[src/rtl/hilo_muldiv_unit.sv]
// Multi-cycle multiply/divide unit owning the HI/LO registers (shift-add multiply, restoring divide).
// Build option: define HILO_FAST_MUL_EN for a single-cycle array multiply; divide is unaffected.
module hilo_muldiv_unit #(
    parameter int WIDTH = 32
) (
    input  logic             clk,
    input  logic             reset,
    input  logic             mul,
    input  logic             div,
    input  logic             is_unsigned,
    input  logic             mthi,
    input  logic             mtlo,
    input  logic [WIDTH-1:0] op_a,
    input  logic [WIDTH-1:0] op_b,
    output logic [WIDTH-1:0] hi,
    output logic [WIDTH-1:0] lo,
    output logic             busy,
    output logic             done,
    output logic [1:0]       dbg_state
);

    localparam int CW = $clog2(WIDTH);

    typedef enum logic [1:0] {
        IDLE = 2'd0,
        RUN  = 2'd1,
        FIX  = 2'd2
    } state_t;

`ifdef HILO_FAST_MUL_EN
    localparam bit FAST_MUL = 1'b1;
`else
    localparam bit FAST_MUL = 1'b0;
`endif

    state_t             state_q, state_d;
    logic [CW-1:0]      count_q, count_d;
    logic [WIDTH-1:0]   acc_hi_q, acc_hi_d;
    logic [WIDTH-1:0]   acc_lo_q, acc_lo_d;
    logic [WIDTH-1:0]   mcand_q, mcand_d;
    logic [WIDTH-1:0]   raw_a_q, raw_a_d;
    logic               is_div_q, is_div_d;
    logic               neg_q, neg_d;
    logic               rem_neg_q, rem_neg_d;
    logic               div_zero_q, div_zero_d;
    logic [WIDTH-1:0]   hi_q, hi_d;
    logic [WIDTH-1:0]   lo_q, lo_d;
    logic               done_q, done_d;

    logic               start_ok;
    logic               a_neg, b_neg;
    logic [WIDTH-1:0]   abs_a, abs_b;
    logic [WIDTH:0]     mul_sum;
    logic [WIDTH:0]     div_shift;
    logic [WIDTH:0]     div_diff;
    logic [2*WIDTH-1:0] prod;
    logic [2*WIDTH-1:0] prod_fix;

    // mul and div together is not a valid start, so the unit stays idle and MT writes still apply.
    assign start_ok = (state_q == IDLE) && (mul ^ div);
    assign a_neg    = !is_unsigned && op_a[WIDTH-1];
    assign b_neg    = !is_unsigned && op_b[WIDTH-1];
    assign abs_a    = a_neg ? (~op_a + 1'b1) : op_a;
    assign abs_b    = b_neg ? (~op_b + 1'b1) : op_b;

    // Multiply: acc_lo holds the multiplier, shifted right as product bits enter from acc_hi.
    // Divide: acc_lo holds the dividend, shifted left as quotient bits enter at bit 0.
    assign mul_sum   = {1'b0, acc_hi_q} + (acc_lo_q[0] ? {1'b0, mcand_q} : '0);
    assign div_shift = {acc_hi_q, acc_lo_q[WIDTH-1]};
    assign div_diff  = div_shift - {1'b0, mcand_q};
    assign prod      = {acc_hi_q, acc_lo_q};
    assign prod_fix  = neg_q ? (~prod + 1'b1) : prod;

    always_ff @(posedge clk) begin
        if (reset) begin
            state_q    <= IDLE;
            count_q    <= '0;
            acc_hi_q   <= '0;
            acc_lo_q   <= '0;
            mcand_q    <= '0;
            raw_a_q    <= '0;
            is_div_q   <= 1'b0;
            neg_q      <= 1'b0;
            rem_neg_q  <= 1'b0;
            div_zero_q <= 1'b0;
            hi_q       <= '0;
            lo_q       <= '0;
            done_q     <= 1'b0;
        end else begin
            state_q    <= state_d;
            count_q    <= count_d;
            acc_hi_q   <= acc_hi_d;
            acc_lo_q   <= acc_lo_d;
            mcand_q    <= mcand_d;
            raw_a_q    <= raw_a_d;
            is_div_q   <= is_div_d;
            neg_q      <= neg_d;
            rem_neg_q  <= rem_neg_d;
            div_zero_q <= div_zero_d;
            hi_q       <= hi_d;
            lo_q       <= lo_d;
            done_q     <= done_d;
        end
    end

    always_comb begin
        state_d = state_q;
        unique case (state_q)
            IDLE:    if (start_ok) state_d = (FAST_MUL && mul) ? FIX : RUN;
            RUN:     if (count_q == '0) state_d = FIX;
            FIX:     state_d = IDLE;
            default: state_d = IDLE;
        endcase
    end

    always_comb begin
        count_d    = count_q;
        acc_hi_d   = acc_hi_q;
        acc_lo_d   = acc_lo_q;
        mcand_d    = mcand_q;
        raw_a_d    = raw_a_q;
        is_div_d   = is_div_q;
        neg_d      = neg_q;
        rem_neg_d  = rem_neg_q;
        div_zero_d = div_zero_q;
        hi_d       = hi_q;
        lo_d       = lo_q;
        done_d     = 1'b0;
        unique case (state_q)
            IDLE: begin
                if (start_ok) begin
                    count_d    = CW'(WIDTH - 1);
                    raw_a_d    = op_a;
                    is_div_d   = div;
                    neg_d      = a_neg ^ b_neg;
                    rem_neg_d  = a_neg;
                    div_zero_d = (op_b == '0);
                    acc_hi_d   = '0;
                    if (mul) begin
                        acc_lo_d = abs_b;
                        mcand_d  = abs_a;
`ifdef HILO_FAST_MUL_EN
                        {acc_hi_d, acc_lo_d} = {{WIDTH{1'b0}}, abs_a} * {{WIDTH{1'b0}}, abs_b};
`endif
                    end else begin
                        acc_lo_d = abs_a;
                        mcand_d  = abs_b;
                    end
                end else begin
                    if (mthi) hi_d = op_a;
                    if (mtlo) lo_d = op_a;
                end
            end
            RUN: begin
                if (count_q != '0) count_d = count_q - 1'b1;
                if (is_div_q) begin
                    if (!div_diff[WIDTH]) begin
                        acc_hi_d = div_diff[WIDTH-1:0];
                        acc_lo_d = {acc_lo_q[WIDTH-2:0], 1'b1};
                    end else begin
                        acc_hi_d = div_shift[WIDTH-1:0];
                        acc_lo_d = {acc_lo_q[WIDTH-2:0], 1'b0};
                    end
                end else begin
                    acc_hi_d = mul_sum[WIDTH:1];
                    acc_lo_d = {mul_sum[0], acc_lo_q[WIDTH-1:1]};
                end
            end
            FIX: begin
                done_d = 1'b1;
                if (!is_div_q) begin
                    {hi_d, lo_d} = prod_fix;
                end else if (div_zero_q) begin
                    lo_d = '1;
                    hi_d = raw_a_q;
                end else begin
                    lo_d = neg_q ? (~acc_lo_q + 1'b1) : acc_lo_q;
                    hi_d = rem_neg_q ? (~acc_hi_q + 1'b1) : acc_hi_q;
                end
            end
            default: ;
        endcase
    end

    assign busy      = (state_q != IDLE);
    assign hi        = hi_q;
    assign lo        = lo_q;
    assign done      = done_q;
    assign dbg_state = state_q;

endmodule

[config.mk]
export PLATFORM = asap7
export DESIGN_NAME = hilo_muldiv_unit
export DESIGN_NICKNAME = d
export VERILOG_FILES = /design/src/rtl/hilo_muldiv_unit.sv
export SDC_FILE = /design/constraint.sdc
export NUM_CORES = 1
export LEC_CHECK = 0
export BUFFER_PORTS_ARGS = -buffer_cell BUFx2_ASAP7_75t_R
export CAP_MARGIN = 5
export CORE_ASPECT_RATIO = 1.1
export CORE_MARGIN = 1.5
export CORE_UTILIZATION = 65
export CORNER = TC
export CTS_BUF_LIST = BUFx4_ASAP7_75t_R BUFx8_ASAP7_75t_R
export CTS_CLUSTER_DIAMETER = 15
export DETAILED_ROUTE_END_ITERATION = 10
export MAX_ROUTING_LAYER = M5
export PLACE_DENSITY = 0.86
export SKIP_LAST_GASP = 1
export SLEW_MARGIN = 20
export SYNTH_ARGS = -nofsm -noshare
export SYNTH_HDL_FRONTEND = slang
export SYNTH_SLANG_ARGS = --single-unit
[constraint.sdc]
# times in ps, capacitances in fF
create_clock -name clk -period 910 [get_ports clk]
set_input_delay 182 -clock clk [delete_from_list [all_inputs] [get_ports clk]]
set_output_delay 182 -clock clk [all_outputs]
set_load 1 [all_outputs]
==> Flow_metrics.wiki, run 1 <==
{| class="wikitable"
! Metric !! Value
|-
| Result of the run || completed
|-
| Global-route usage over all layers || 20.9%
|-
| Source of the critical timing path || acc_hi_q[9]
|-
| Crit Reg-Reg Endpoint || acc_hi_q[15]
|-
| Number of library cell types mapped by synthesis || 43
|-
| Count of state elements after synthesis || 204
|-
| Final wirelength || 8.61 mm
|-
| Slew margin rel. || 21.1%
|-
| Worst hold start || lo[25]
|-
| Type of the setup path with the least slack || reg -> reg
|-
| Number of cells in the finished layout apart from fillers || 2786
|-
| Wire length on M2 || 2.55 mm
|-
| Slack of the critical path || 295 ps
|-
| CTS hold repair buffers || 0
|-
| Hold Violations, Final || 0
|-
| Count of endpoints failing setup in the final report || 0
|-
| R2R Setup Slk || 295 ps
|-
| Post-Synthesis Net Count || 2720
|-
| Estimated wirelength of the detail-placed design || 6.48 mm
|-
| Number of sinks driven by the clock tree || 204
|-
| Reg clk slew, reported paths || 15 ps
|-
| Post-CTS setup repair buffer count || 0
|-
| Wire length of the first global-routing pass || 12.6 mm
|-
| Launching point of the worst reg2reg path || acc_hi_q[9]
|-
| Ratio of final minimum period to clock period || 67.6%
|-
| Worst setup endpoint || acc_hi_q[15]
|-
| Count of yosys warnings during synthesis || 1
|-
| Vias after detailed routing || 25.9k
|-
| Share of cells above drive strength 1 || 42.7%
|-
| Cell count after synthesis || 2647
|-
| Maximum number of pins on one net before global-route repair || 102
|-
| Port buffer count || 138
|-
| Worst setup slack before clock tree synthesis || 229 ps
|-
| Number of detailed-routing iterations run before antenna repair || 5
|-
| Largest fanout on the critical path || 38
|-
| Area enclosed by the die boundary || 615 um2
|-
| CP peak stage delay || 125 ps
|-
| Deepest clock path buffer count || 3
|-
| Count of inserted antenna diode cells || 0
|-
| Path type of the worst min-delay path || reg -> reg
|-
| Max Slew Vio Count || 0
|-
| Cell chain of the critical path || INVx1 > OA211x2 > AO21x1 > OA21x2 > AOI211x1 > OA21x2 > XNOR2x2 > AND2x2 > XNOR2x2 > AO222x2
|-
| Category of the worst setup path launch point || flip-flop
|-
| Fin nets || 2670
|-
| Part of the Yosys area used for sequential elements || 19.3%
|-
| Power per Cell Area || 3560 nW/um2
|-
| Vias per std cell || 9.31
|-
| Cell type contributing the most total cell area after synthesis || DFFHQNx1
|-
| Clock latency of the later-clocked register in the worst-skew pair || 87 ps
|-
| Most used flip-flop cell after synthesis || DFFHQNx1
|-
| Cell with the largest stage delay on the worst path || DFFHQNx1
|-
| Starting density of the core || 65.7%
|-
| Standard-cell rows || 84
|-
| Leading post-synthesis cells by instance count || 243 x AO21x1, 235 x XNOR2x2, 231 x BUFx2
|-
| Setup TNS || 0 ps
|-
| Number of fillers in the final layout || 2438
|-
| Clock buffers created by TritonCTS || 27
|-
| Vertical die dimension || 25.9 um
|-
| H-tree Lvls || 1
|-
| M4 WL || 1.25 mm
|-
| Cell depth of the worst flop-to-flop path || 10
|-
| Critical path arrival || 695 ps
|-
| Actual slew at the worst max-slew pin || 253 ps
|-
| Placed Instances || 2734
|-
| Wirelength per Cell || 3.09 um
|-
| Cell types with the largest area share after synthesis || DFFHQNx1 19%, XNOR2x2 12%, OA211x2 7.5%, AO21x1 6.9%, BUFx2 5.5%
|-
| Ys async rst share || 0%
|-
| M3 routed WL || 4.37 mm
|-
| Area share of the largest cell type after synthesis || 19.3%
|-
| Synthesis-to-finish area growth || 2.19%
|-
| Highest clock rate || 1620 MHz
|-
| CTS tree || done
|-
| Clock root cell || BUFx8
|-
| Mean area per synthesized cell || 0.117 um2
|-
| Leftover overflow at the end of global routing || 0
|-
| Summed instance area of the synthesized netlist || 309 um2
|-
| Final worst clock skew || 5.34 ps
|-
| Worst setup EP type || flip-flop
|-
| Peak supply drop || 1.62 mV
|-
| Antenna Violating Nets Remaining || 0
|-
| Boundary Pins || 139
|-
| Post-CTS resize count || 0
|-
| Core box area || 470 um2
|-
| Data required time of the critical path || 990 ps
|-
| Die width || 23.8 um
|-
| Minimum clock period after layout || 615 ps
|-
| Dominant cell by count in the synthesized netlist || AO21x1
|-
| Via count of the first global-routing pass || 22.4k
|-
| Post-route DRC violation count || 0
|-
| Weighted congestion reported at the end of routability-driven placement || 0.743
|-
| # Max-Cap Violations || 0
|-
| Reported leakage power || 298 nW
|-
| Initial detailed-routing violation count || 862
|-
| Unrepaired setup endpoints after global routing || false
|}
## metal layers
layer	global-route usage [%]	share of wire (%)
M6	-	0
M7	-	0
M4	3.10	15
M2	35.2	30
M3	34.4	51
M5	5.02	5.0
## area by class of cell
class                   count  area [um2]  share of cell area, %
flip-flops and latches    204        59.6                   18.9
well taps                 168        4.90                   1.55
repair buffers            154        11.7                   3.71
multi-input cells        2008         224                   70.8
clock inverters             7       0.481                  0.152
clock buffers              43        6.58                   2.08
inverters                 202        8.88                   2.81
## cells in the final DEF, fill, tap and decap left out, drive strengths merged
cell,count
AND5,13
OAI21,35
OA31,9
AO32,67
FA,2
OR5,8
AO221,37
AOI21,30
OA211,199
OA21,127
NOR3,4
AOI211,40
AND3,102
OA221,1
AO22,26
AO33,1
AOI221,6
BUF,197
OAI22,9
MAJ,32
NOR2,128
DFFHQN,204
NAND2,183
OR3,104
AOI22,2
AND2,175
OA33,2
AND4,44
AO211,2
NAND3,1
AO222,8
XOR2,44
OA22,4
XNOR2,238
OR2,58
OR4,13
INV,209
OA222,1
AO21,243
AO31,10
## report_power, final
part,internal [mW],switching [mW]
Sequential,0.316,0.0578
Combinational,0.258,0.249
Clock,0.139,0.106
## cell families (layout without fill, tap and decap cells)
kind of cell	count (synthesis)	count (layout)	synth area share, %
adder cells (fa/ha/maj)	34	34	1.49
AND/OR/NAND/NOR	833	833	24.2
XOR/XNOR	282	282	14.7
AO/OA/AOI/OAI	859	859	32.1
buffers and inverters	435	406	8.37
flip-flops	204	204	19.3
## sequential cells by signal, summed over array words and instances, names as in the netlist
signal      flops
neg_q           1
raw_a_q        32
acc_lo_q       32
lo             32
hi             32
mcand_q        32
acc_hi_q       32
done            1
is_div_q        1
rem_neg_q       1
count_q         5
div_zero_q      1
dbg_state       2
## critical path, delay by kind of cell (launching register included)
kind	cells	cell delay, ps
compound gates	6	228
buf+inv	1	74
simple gates	1	51
xor+xnor	2	113
flops	1	125
## metrics by stage
| stage | power [mW] | utilization, % | area (um2) | hold WS (ps) |
|---|---|---|---|---|
| CTS | 1.11 | 67.1 | 315 | 60.1 |
| global placement | 0.870 | 65.6 | 308 | 58.8 |
| finish | 1.13 | 67.1 | 316 | 59.6 |
| detailed placement | 0.876 | 65.6 | 308 | 59.9 |
| global route | 1.15 | 67.1 | 316 | 62.9 |
| floorplan | 0.813 | - | 309 | 56.5 |
## worst min-delay path by stage
stage / depth (start not counted) / to / slack (ps)
2_1_floorplan: 1 / lo[17] / 56
3_3_place_gp: 1 / lo[25] / 59
3_5_place_dp: 1 / lo[17] / 60
4_1_cts: 1 / lo[25] / 60
5_1_grt: 1 / lo[25] / 63
6_report: 1 / lo[25] / 60
Power figures use the tool's default switching activity.
==> inputs of run 2 (changes only) <==
--- a/config.mk
+++ b/config.mk
@@ -9,13 +9,13 @@
 export CAP_MARGIN = 5
 export CORE_ASPECT_RATIO = 1.1
 export CORE_MARGIN = 1.5
-export CORE_UTILIZATION = 65
+export CORE_UTILIZATION = 64
 export CORNER = TC
 export CTS_BUF_LIST = BUFx4_ASAP7_75t_R BUFx8_ASAP7_75t_R
 export CTS_CLUSTER_DIAMETER = 15
 export DETAILED_ROUTE_END_ITERATION = 10
 export MAX_ROUTING_LAYER = M5
-export PLACE_DENSITY = 0.86
+export PLACE_DENSITY = 0.85
 export SKIP_LAST_GASP = 1
 export SLEW_MARGIN = 20
 export SYNTH_ARGS = -nofsm -noshare
==> constraint.sdc (replaced) <==
# times in ps, capacitances in fF
create_clock -name clk -period 600 [get_ports clk]
set_input_delay 120 -clock clk [delete_from_list [all_inputs] [get_ports clk]]
set_output_delay 120 -clock clk [all_outputs]
set_load 1 [all_outputs]
==> Flow_metrics.wiki, run 2 (synthesis gave the netlist of run 1 again) <==
{| class="wikitable"
! Metric !! Value
|-
| Deepest clock path buffer count || 3
|-
| CTS tree || done
|-
| Worst setup EP type || flip-flop
|-
| Clock root cell || BUFx8
|-
| Wire length of the first global-routing pass || 12.8 mm
|-
| Maximum number of pins on one net before global-route repair || 95
|-
| Minimum clock period after layout || 545 ps
|-
| Via count of the first global-routing pass || 22.8k
|-
| Fin nets || 2732
|-
| Initial detailed-routing violation count || 903
|-
| Unrepaired setup endpoints after global routing || false
|-
| Final worst clock skew || 5.42 ps
|-
| Synthesis-to-finish area growth || 3.91%
|-
| Actual slew at the worst max-slew pin || 253 ps
|-
| Final wirelength || 8.72 mm
|-
| Weighted congestion reported at the end of routability-driven placement || 0.741
|-
| CTS hold repair buffers || 0
|-
| Number of detailed-routing iterations run before antenna repair || 4
|-
| R2R Setup Slk || 55 ps
|-
| CP peak stage delay || 79 ps
|-
| Hold Violations, Final || 0
|-
| Highest clock rate || 1830 MHz
|-
| Port buffer count || 138
|-
| Standard-cell rows || 84
|-
| Reported leakage power || 309 nW
|-
| Leftover overflow at the end of global routing || 0
|-
| Most used cells in the layout excluding fill and tap cells || 243 x AO21x1, 235 x XNOR2x2, 200 x INVx1, 200 x DFFHQNx1, 199 x OA211x2
|-
| Global routing usage on M4 || 2.74%
|-
| Vertical die dimension || 26.0 um
|-
| Max Slew Vio Count || 0
|-
| Estimated wirelength of the detail-placed design || 6.67 mm
|-
| Final standard cell utilization of the core || 67.7%
|-
| Post-CTS resize count || 0
|-
| Cell count of the worst hold path || 1
|-
| Slew margin rel. || 21.1%
|-
| Post-route DRC violation count || 0
|-
| Starting density of the core || 65.2%
|-
| Data required time of the critical path || 681 ps
|-
| Post-placement cell area || 314 um2
|-
| End point of the most critical hold path || lo[17]
|-
| Boundary Pins || 139
|-
| Design Area, Final || 321 um2
|-
| Peak supply drop || 2.47 mV
|-
| Result of the run || completed
|-
| Count of inserted antenna diode cells || 0
|-
| Total power after layout || 1.71 mW
|-
| Area enclosed by the die boundary || 624 um2
|-
| Path type of the worst min-delay path || reg -> reg
|-
| Wirelength per Cell || 3.07 um
|-
| # Max-Cap Violations || 0
|-
| Cell depth of the worst flop-to-flop path || 13
|-
| Vias after detailed routing || 26.2k
|-
| Power per Cell Area || 5310 nW/um2
|-
| Number of sinks driven by the clock tree || 204
|-
| Core box area || 474 um2
|-
| Clock buffers created by TritonCTS || 26
|-
| H-tree Lvls || 1
|-
| Worst hold start || lo[17]
|-
| Cell chain of the critical path || INVx1 > AND2x2 > FAx1 > MAJx2 > OA211x2 > OR3x1 > AOI211x1 > OA21x2 > XNOR2x2 > BUFx3 > AND3x1 > OAI21x1 > AO32x1
|-
| Category of the worst setup path launch point || flip-flop
|-
| Cell with the largest stage delay on the worst path || XNOR2x2
|-
| Launching point of the worst reg2reg path || mcand_q[0]
|-
| Post-CTS setup repair buffer count || 0
|-
| Most common library cell in the layout ignoring fill and taps || AO21x1
|-
| Share of cells above drive strength 1 || 43.9%
|-
| Count of endpoints failing setup in the final report || 0
|-
| Setup TNS || 0 ps
|-
| M2 track demand over resource || 34.5%
|-
| Global-route usage over all layers || 20.7%
|-
| Clock latency of the later-clocked register in the worst-skew pair || 87 ps
|-
| Most utilized layer in the global route result || M3
|-
| Type of the setup path with the least slack || reg -> reg
|-
| Crit Reg-Reg Endpoint || acc_hi_q[8]
|-
| Antenna Violating Nets Remaining || 0
|-
| Largest fanout on the critical path || 34
|-
| Vias per std cell || 9.21
|-
| Ratio of final minimum period to clock period || 90.9%
|-
| Critical path arrival || 626 ps
|-
| Reg clk slew, reported paths || 16 ps
|-
| Die width || 23.9 um
|-
| M3 usage || 34.5%
|}
[run 2: cell count changes in the layout (fill, tap and decap cells not counted), sizes merged]
cell and change:
INV -1, BUF +59
[run 2: routing by layer]
layer | wire [um] | vias up
M7 | 0 | -
M6 | 0 | 0
M5 | 465 | 0
M4 | 1220 | 356
M3 | 4420 | 2495
M2 | 2610 | 13975
M1 | - | 9374
[run 2: critical path, delay by kind of cell, from the launching register on]
family	cells	cell delay [ps]
adder cells (fa/ha/maj)	2	63
buffers and inverters	2	72
AND/OR/NAND/NOR	3	99
AO/OA/AOI/OAI	5	139
flip-flops	1	70
XOR/XNOR	1	79
[run 2: layout make-up]
class | instances | area (um2)
flip-flops and latches | 204 | 59.6
clock inverters | 6 | 0.394
inverters | 202 | 8.88
multi-input cells | 2008 | 224
well taps | 168 | 4.90
clock buffers | 39 | 6.24
repair buffers | 217 | 17.5
fillers | 2470 | 153
[run 2: worst max path at each step]
stage | startpoint | endpoint | slack [ps]
final | mcand_q[0] | acc_hi_q[8] | 55
after detailed placement | op_b[3] | acc_lo_q[30] | 8
after floorplan | acc_lo_q[0] | acc_hi_q[29] | 9
after CTS | mcand_q[0] | acc_hi_q[9] | 71
after global routing | mcand_q[0] | acc_hi_q[9] | 44
after global placement | op_b[3] | acc_lo_q[30] | 11
[run 2: power breakdown]
group          switching (mW)  total (mW)  internal, mW
Combinational           0.395       0.796         0.400
Clock                   0.155       0.355         0.200
Sequential             0.0754       0.555         0.479
Total                   0.626        1.71          1.08
[run 2: per-stage QoR]
| step | setup WS [ps] | std cells | hold slack, ps |
|---|---|---|---|
| 2_1_floorplan | 8.93 | 2647 | 56.5 |
| 3_3_place_gp | 10.6 | 2798 | 58.6 |
| 3_5_place_dp | 7.56 | 2798 | 58.6 |
| 4_1_cts | 70.7 | 2843 | 60.1 |
| 5_1_grt | 44.1 | 2844 | 61.5 |
| 6_report | 54.7 | 2844 | 59.9 |
==> inputs of run 3 (changes only) <==
--- a/config.mk
+++ b/config.mk
@@ -15,7 +15,7 @@
 export CTS_CLUSTER_DIAMETER = 15
 export DETAILED_ROUTE_END_ITERATION = 10
 export MAX_ROUTING_LAYER = M5
-export PLACE_DENSITY = 0.85
+export PLACE_DENSITY = 0.95
 export SKIP_LAST_GASP = 1
 export SLEW_MARGIN = 20
 export SYNTH_ARGS = -nofsm -noshare
==> Flow_metrics.wiki, run 3 (synthesis gave the netlist of run 1 again) <==
{| class="wikitable"
! Metric !! Value
|-
| Unrepaired setup endpoints after global routing || false
|-
| Type of the setup path with the least slack || reg -> reg
|-
| # Max-Cap Violations || 0
|-
| Peak supply drop || 2.50 mV
|-
| Portion of total power attributed to sequential cells || 31.6%
|-
| Maximum number of pins on one net before global-route repair || 91
|-
| Number of detailed-routing iterations run before antenna repair || 7
|-
| Synthesis-to-finish area growth || 4.26%
|-
| Slew margin rel. || 22.1%
|-
| Wirelength per Cell || 3.09 um
|-
| Highest clock rate || 1840 MHz
|-
| Count of inserted antenna diode cells || 0
|-
| Final worst clock skew || 6.52 ps
|-
| Minimum clock period after layout || 543 ps
|-
| Post-CTS resize count || 0
|-
| Power per Cell Area || 5410 nW/um2
|-
| Via count of the first global-routing pass || 23.5k
|-
| Setup TNS || 0 ps
|-
| Final wirelength || 8.80 mm
|-
| Clock network fraction of total power || 22.2%
|-
| Weighted congestion reported at the end of routability-driven placement || 0.753
|-
| Vertical die dimension || 26.0 um
|-
| Starting density of the core || 65.2%
|-
| Actual slew at the worst max-slew pin || 249 ps
|-
| Worst setup EP type || flip-flop
|-
| Most used cells in the layout excluding fill and tap cells || 243 x AO21x1, 235 x XNOR2x2, 200 x INVx1, 200 x DFFHQNx1, 199 x OA211x2
|-
| Critical path arrival || 622 ps
|-
| Most common library cell in the layout ignoring fill and taps || AO21x1
|-
| Max Slew Vio Count || 0
|-
| Category of the worst setup path launch point || flip-flop
|-
| Switching Power || 0.642 mW
|-
| H-tree Lvls || 1
|-
| Final standard cell utilization of the core || 68.0%
|-
| Boundary Pins || 139
|-
| Vias after detailed routing || 26.8k
|-
| Initial detailed-routing violation count || 1024
|-
| Clock buffers created by TritonCTS || 27
|-
| Ratio of final minimum period to clock period || 90.5%
|-
| Estimated wirelength of the detail-placed design || 6.65 mm
|-
| Placed Instances || 2800
|-
| Vias per std cell || 9.40
|-
| Largest fanout on the critical path || 34
|-
| Combinational fraction of design power || 46.2%
|-
| CTS tree || done
|-
| Fin nets || 2735
|-
| Switch share || 36.9%
|-
| Post-route DRC violation count || 0
|-
| Share of cells above drive strength 1 || 44.1%
|-
| Clock root cell || BUFx8
|-
| Port buffer count || 138
|-
| Leftover overflow at the end of global routing || 0
|-
| Deepest clock path buffer count || 3
|-
| Core box area || 474 um2
|-
| Post-CTS setup repair buffer count || 0
|-
| Hold Violations, Final || 0
|-
| Reg clk slew, reported paths || 16 ps
|-
| Number of cells in the finished layout apart from fillers || 2851
|-
| CTS hold repair buffers || 0
|-
| Result of the run || completed
|-
| Path type of the worst min-delay path || reg -> reg
|-
| Clock latency of the later-clocked register in the worst-skew pair || 88 ps
|-
| Area enclosed by the die boundary || 624 um2
|-
| Antenna Violating Nets Remaining || 0
|-
| Internal power || 1.10 mW
|-
| Standard-cell rows || 84
|-
| Global-route usage over all layers || 20.8%
|-
| Number of sinks driven by the clock tree || 204
|-
| Wire length of the first global-routing pass || 12.9 mm
|-
| Reported leakage power || 310 nW
|-
| Die width || 23.9 um
|-
| Count of endpoints failing setup in the final report || 0
|-
| Data required time of the critical path || 679 ps
|}
[run 3: cell types whose count changed in the layout (fill, tap and decap cells not counted)]
cell,delta
CKINVDCx5p33,+1
INVx5,+2
BUFx4,-2
BUFx8,+4
BUFx6f,-3
INVx6,+1
INVx2,-1
BUFx3,+5
[run 3: worst paths after layout]
path | start | to | slack [ps] | cells after the start
max | mcand_q[0] | acc_hi_q[20] | 57 | 12
min | lo[17] | lo[17] | 59 | 1
max reg2reg | mcand_q[0] | acc_hi_q[20] | 57 | 12
min reg2reg | lo[17] | lo[17] | 59 | 1
[run 3: area by class of cell]
type	count	area, um2
clock buffer	41	6.74
sequential	204	59.6
fill	2057	152
timing repair buffer	219	17.5
clock inverter	9	0.977
tap	168	4.90
inverter	202	8.88
multi-input combinational	2008	224
[run 3: metal layers]
layer | GRT usage (%) | up-vias | wire, um | share of wire (%)
M7 | - | - | 0 | 0
M3 | 33.7 | 3145 | 4320 | 49
M6 | - | 0 | 0 | 0
M1 | - | 9386 | - | -
M4 | 3.82 | 496 | 1480 | 17
M2 | 33.7 | 13765 | 2390 | 27
M5 | 6.63 | 0 | 614 | 7.0
[run 3: worst max-delay path, stage by stage, from the launching register on]
cell	delay, ps
DFFHQNx1	71
INVx1	27
AND2x2	27
FAx1	26
MAJx2	37
OA211x2	33
OR3x1	43
AOI211x1	29
OA21x2	33
XNOR2x2	86
AND2x2	49
XNOR2x2	26
AO222x2	41
[run 3: per-stage QoR]
stage	hold slack, ps	total power, mW	worst slack (ps)	cell area [um2]
6_report	59.2	1.74	57.1	322
5_1_grt	60.9	1.77	49.0	322
4_1_cts	59.5	1.72	65.7	322
3_5_place_dp	58.9	1.34	21.1	314
3_3_place_gp	58.8	1.33	26.2	314
2_1_floorplan	56.5	1.23	8.93	309
[run 3: power groups by stage]
stage | sequential [mW] | clock (mW) | combinational, mW
2_1_floorplan | 0.524 | 0 | 0.709
3_3_place_gp | 0.558 | 0 | 0.770
3_5_place_dp | 0.559 | 0 | 0.783
4_1_cts | 0.547 | 0.384 | 0.787
5_1_grt | 0.551 | 0.399 | 0.823
6_report | 0.550 | 0.387 | 0.804
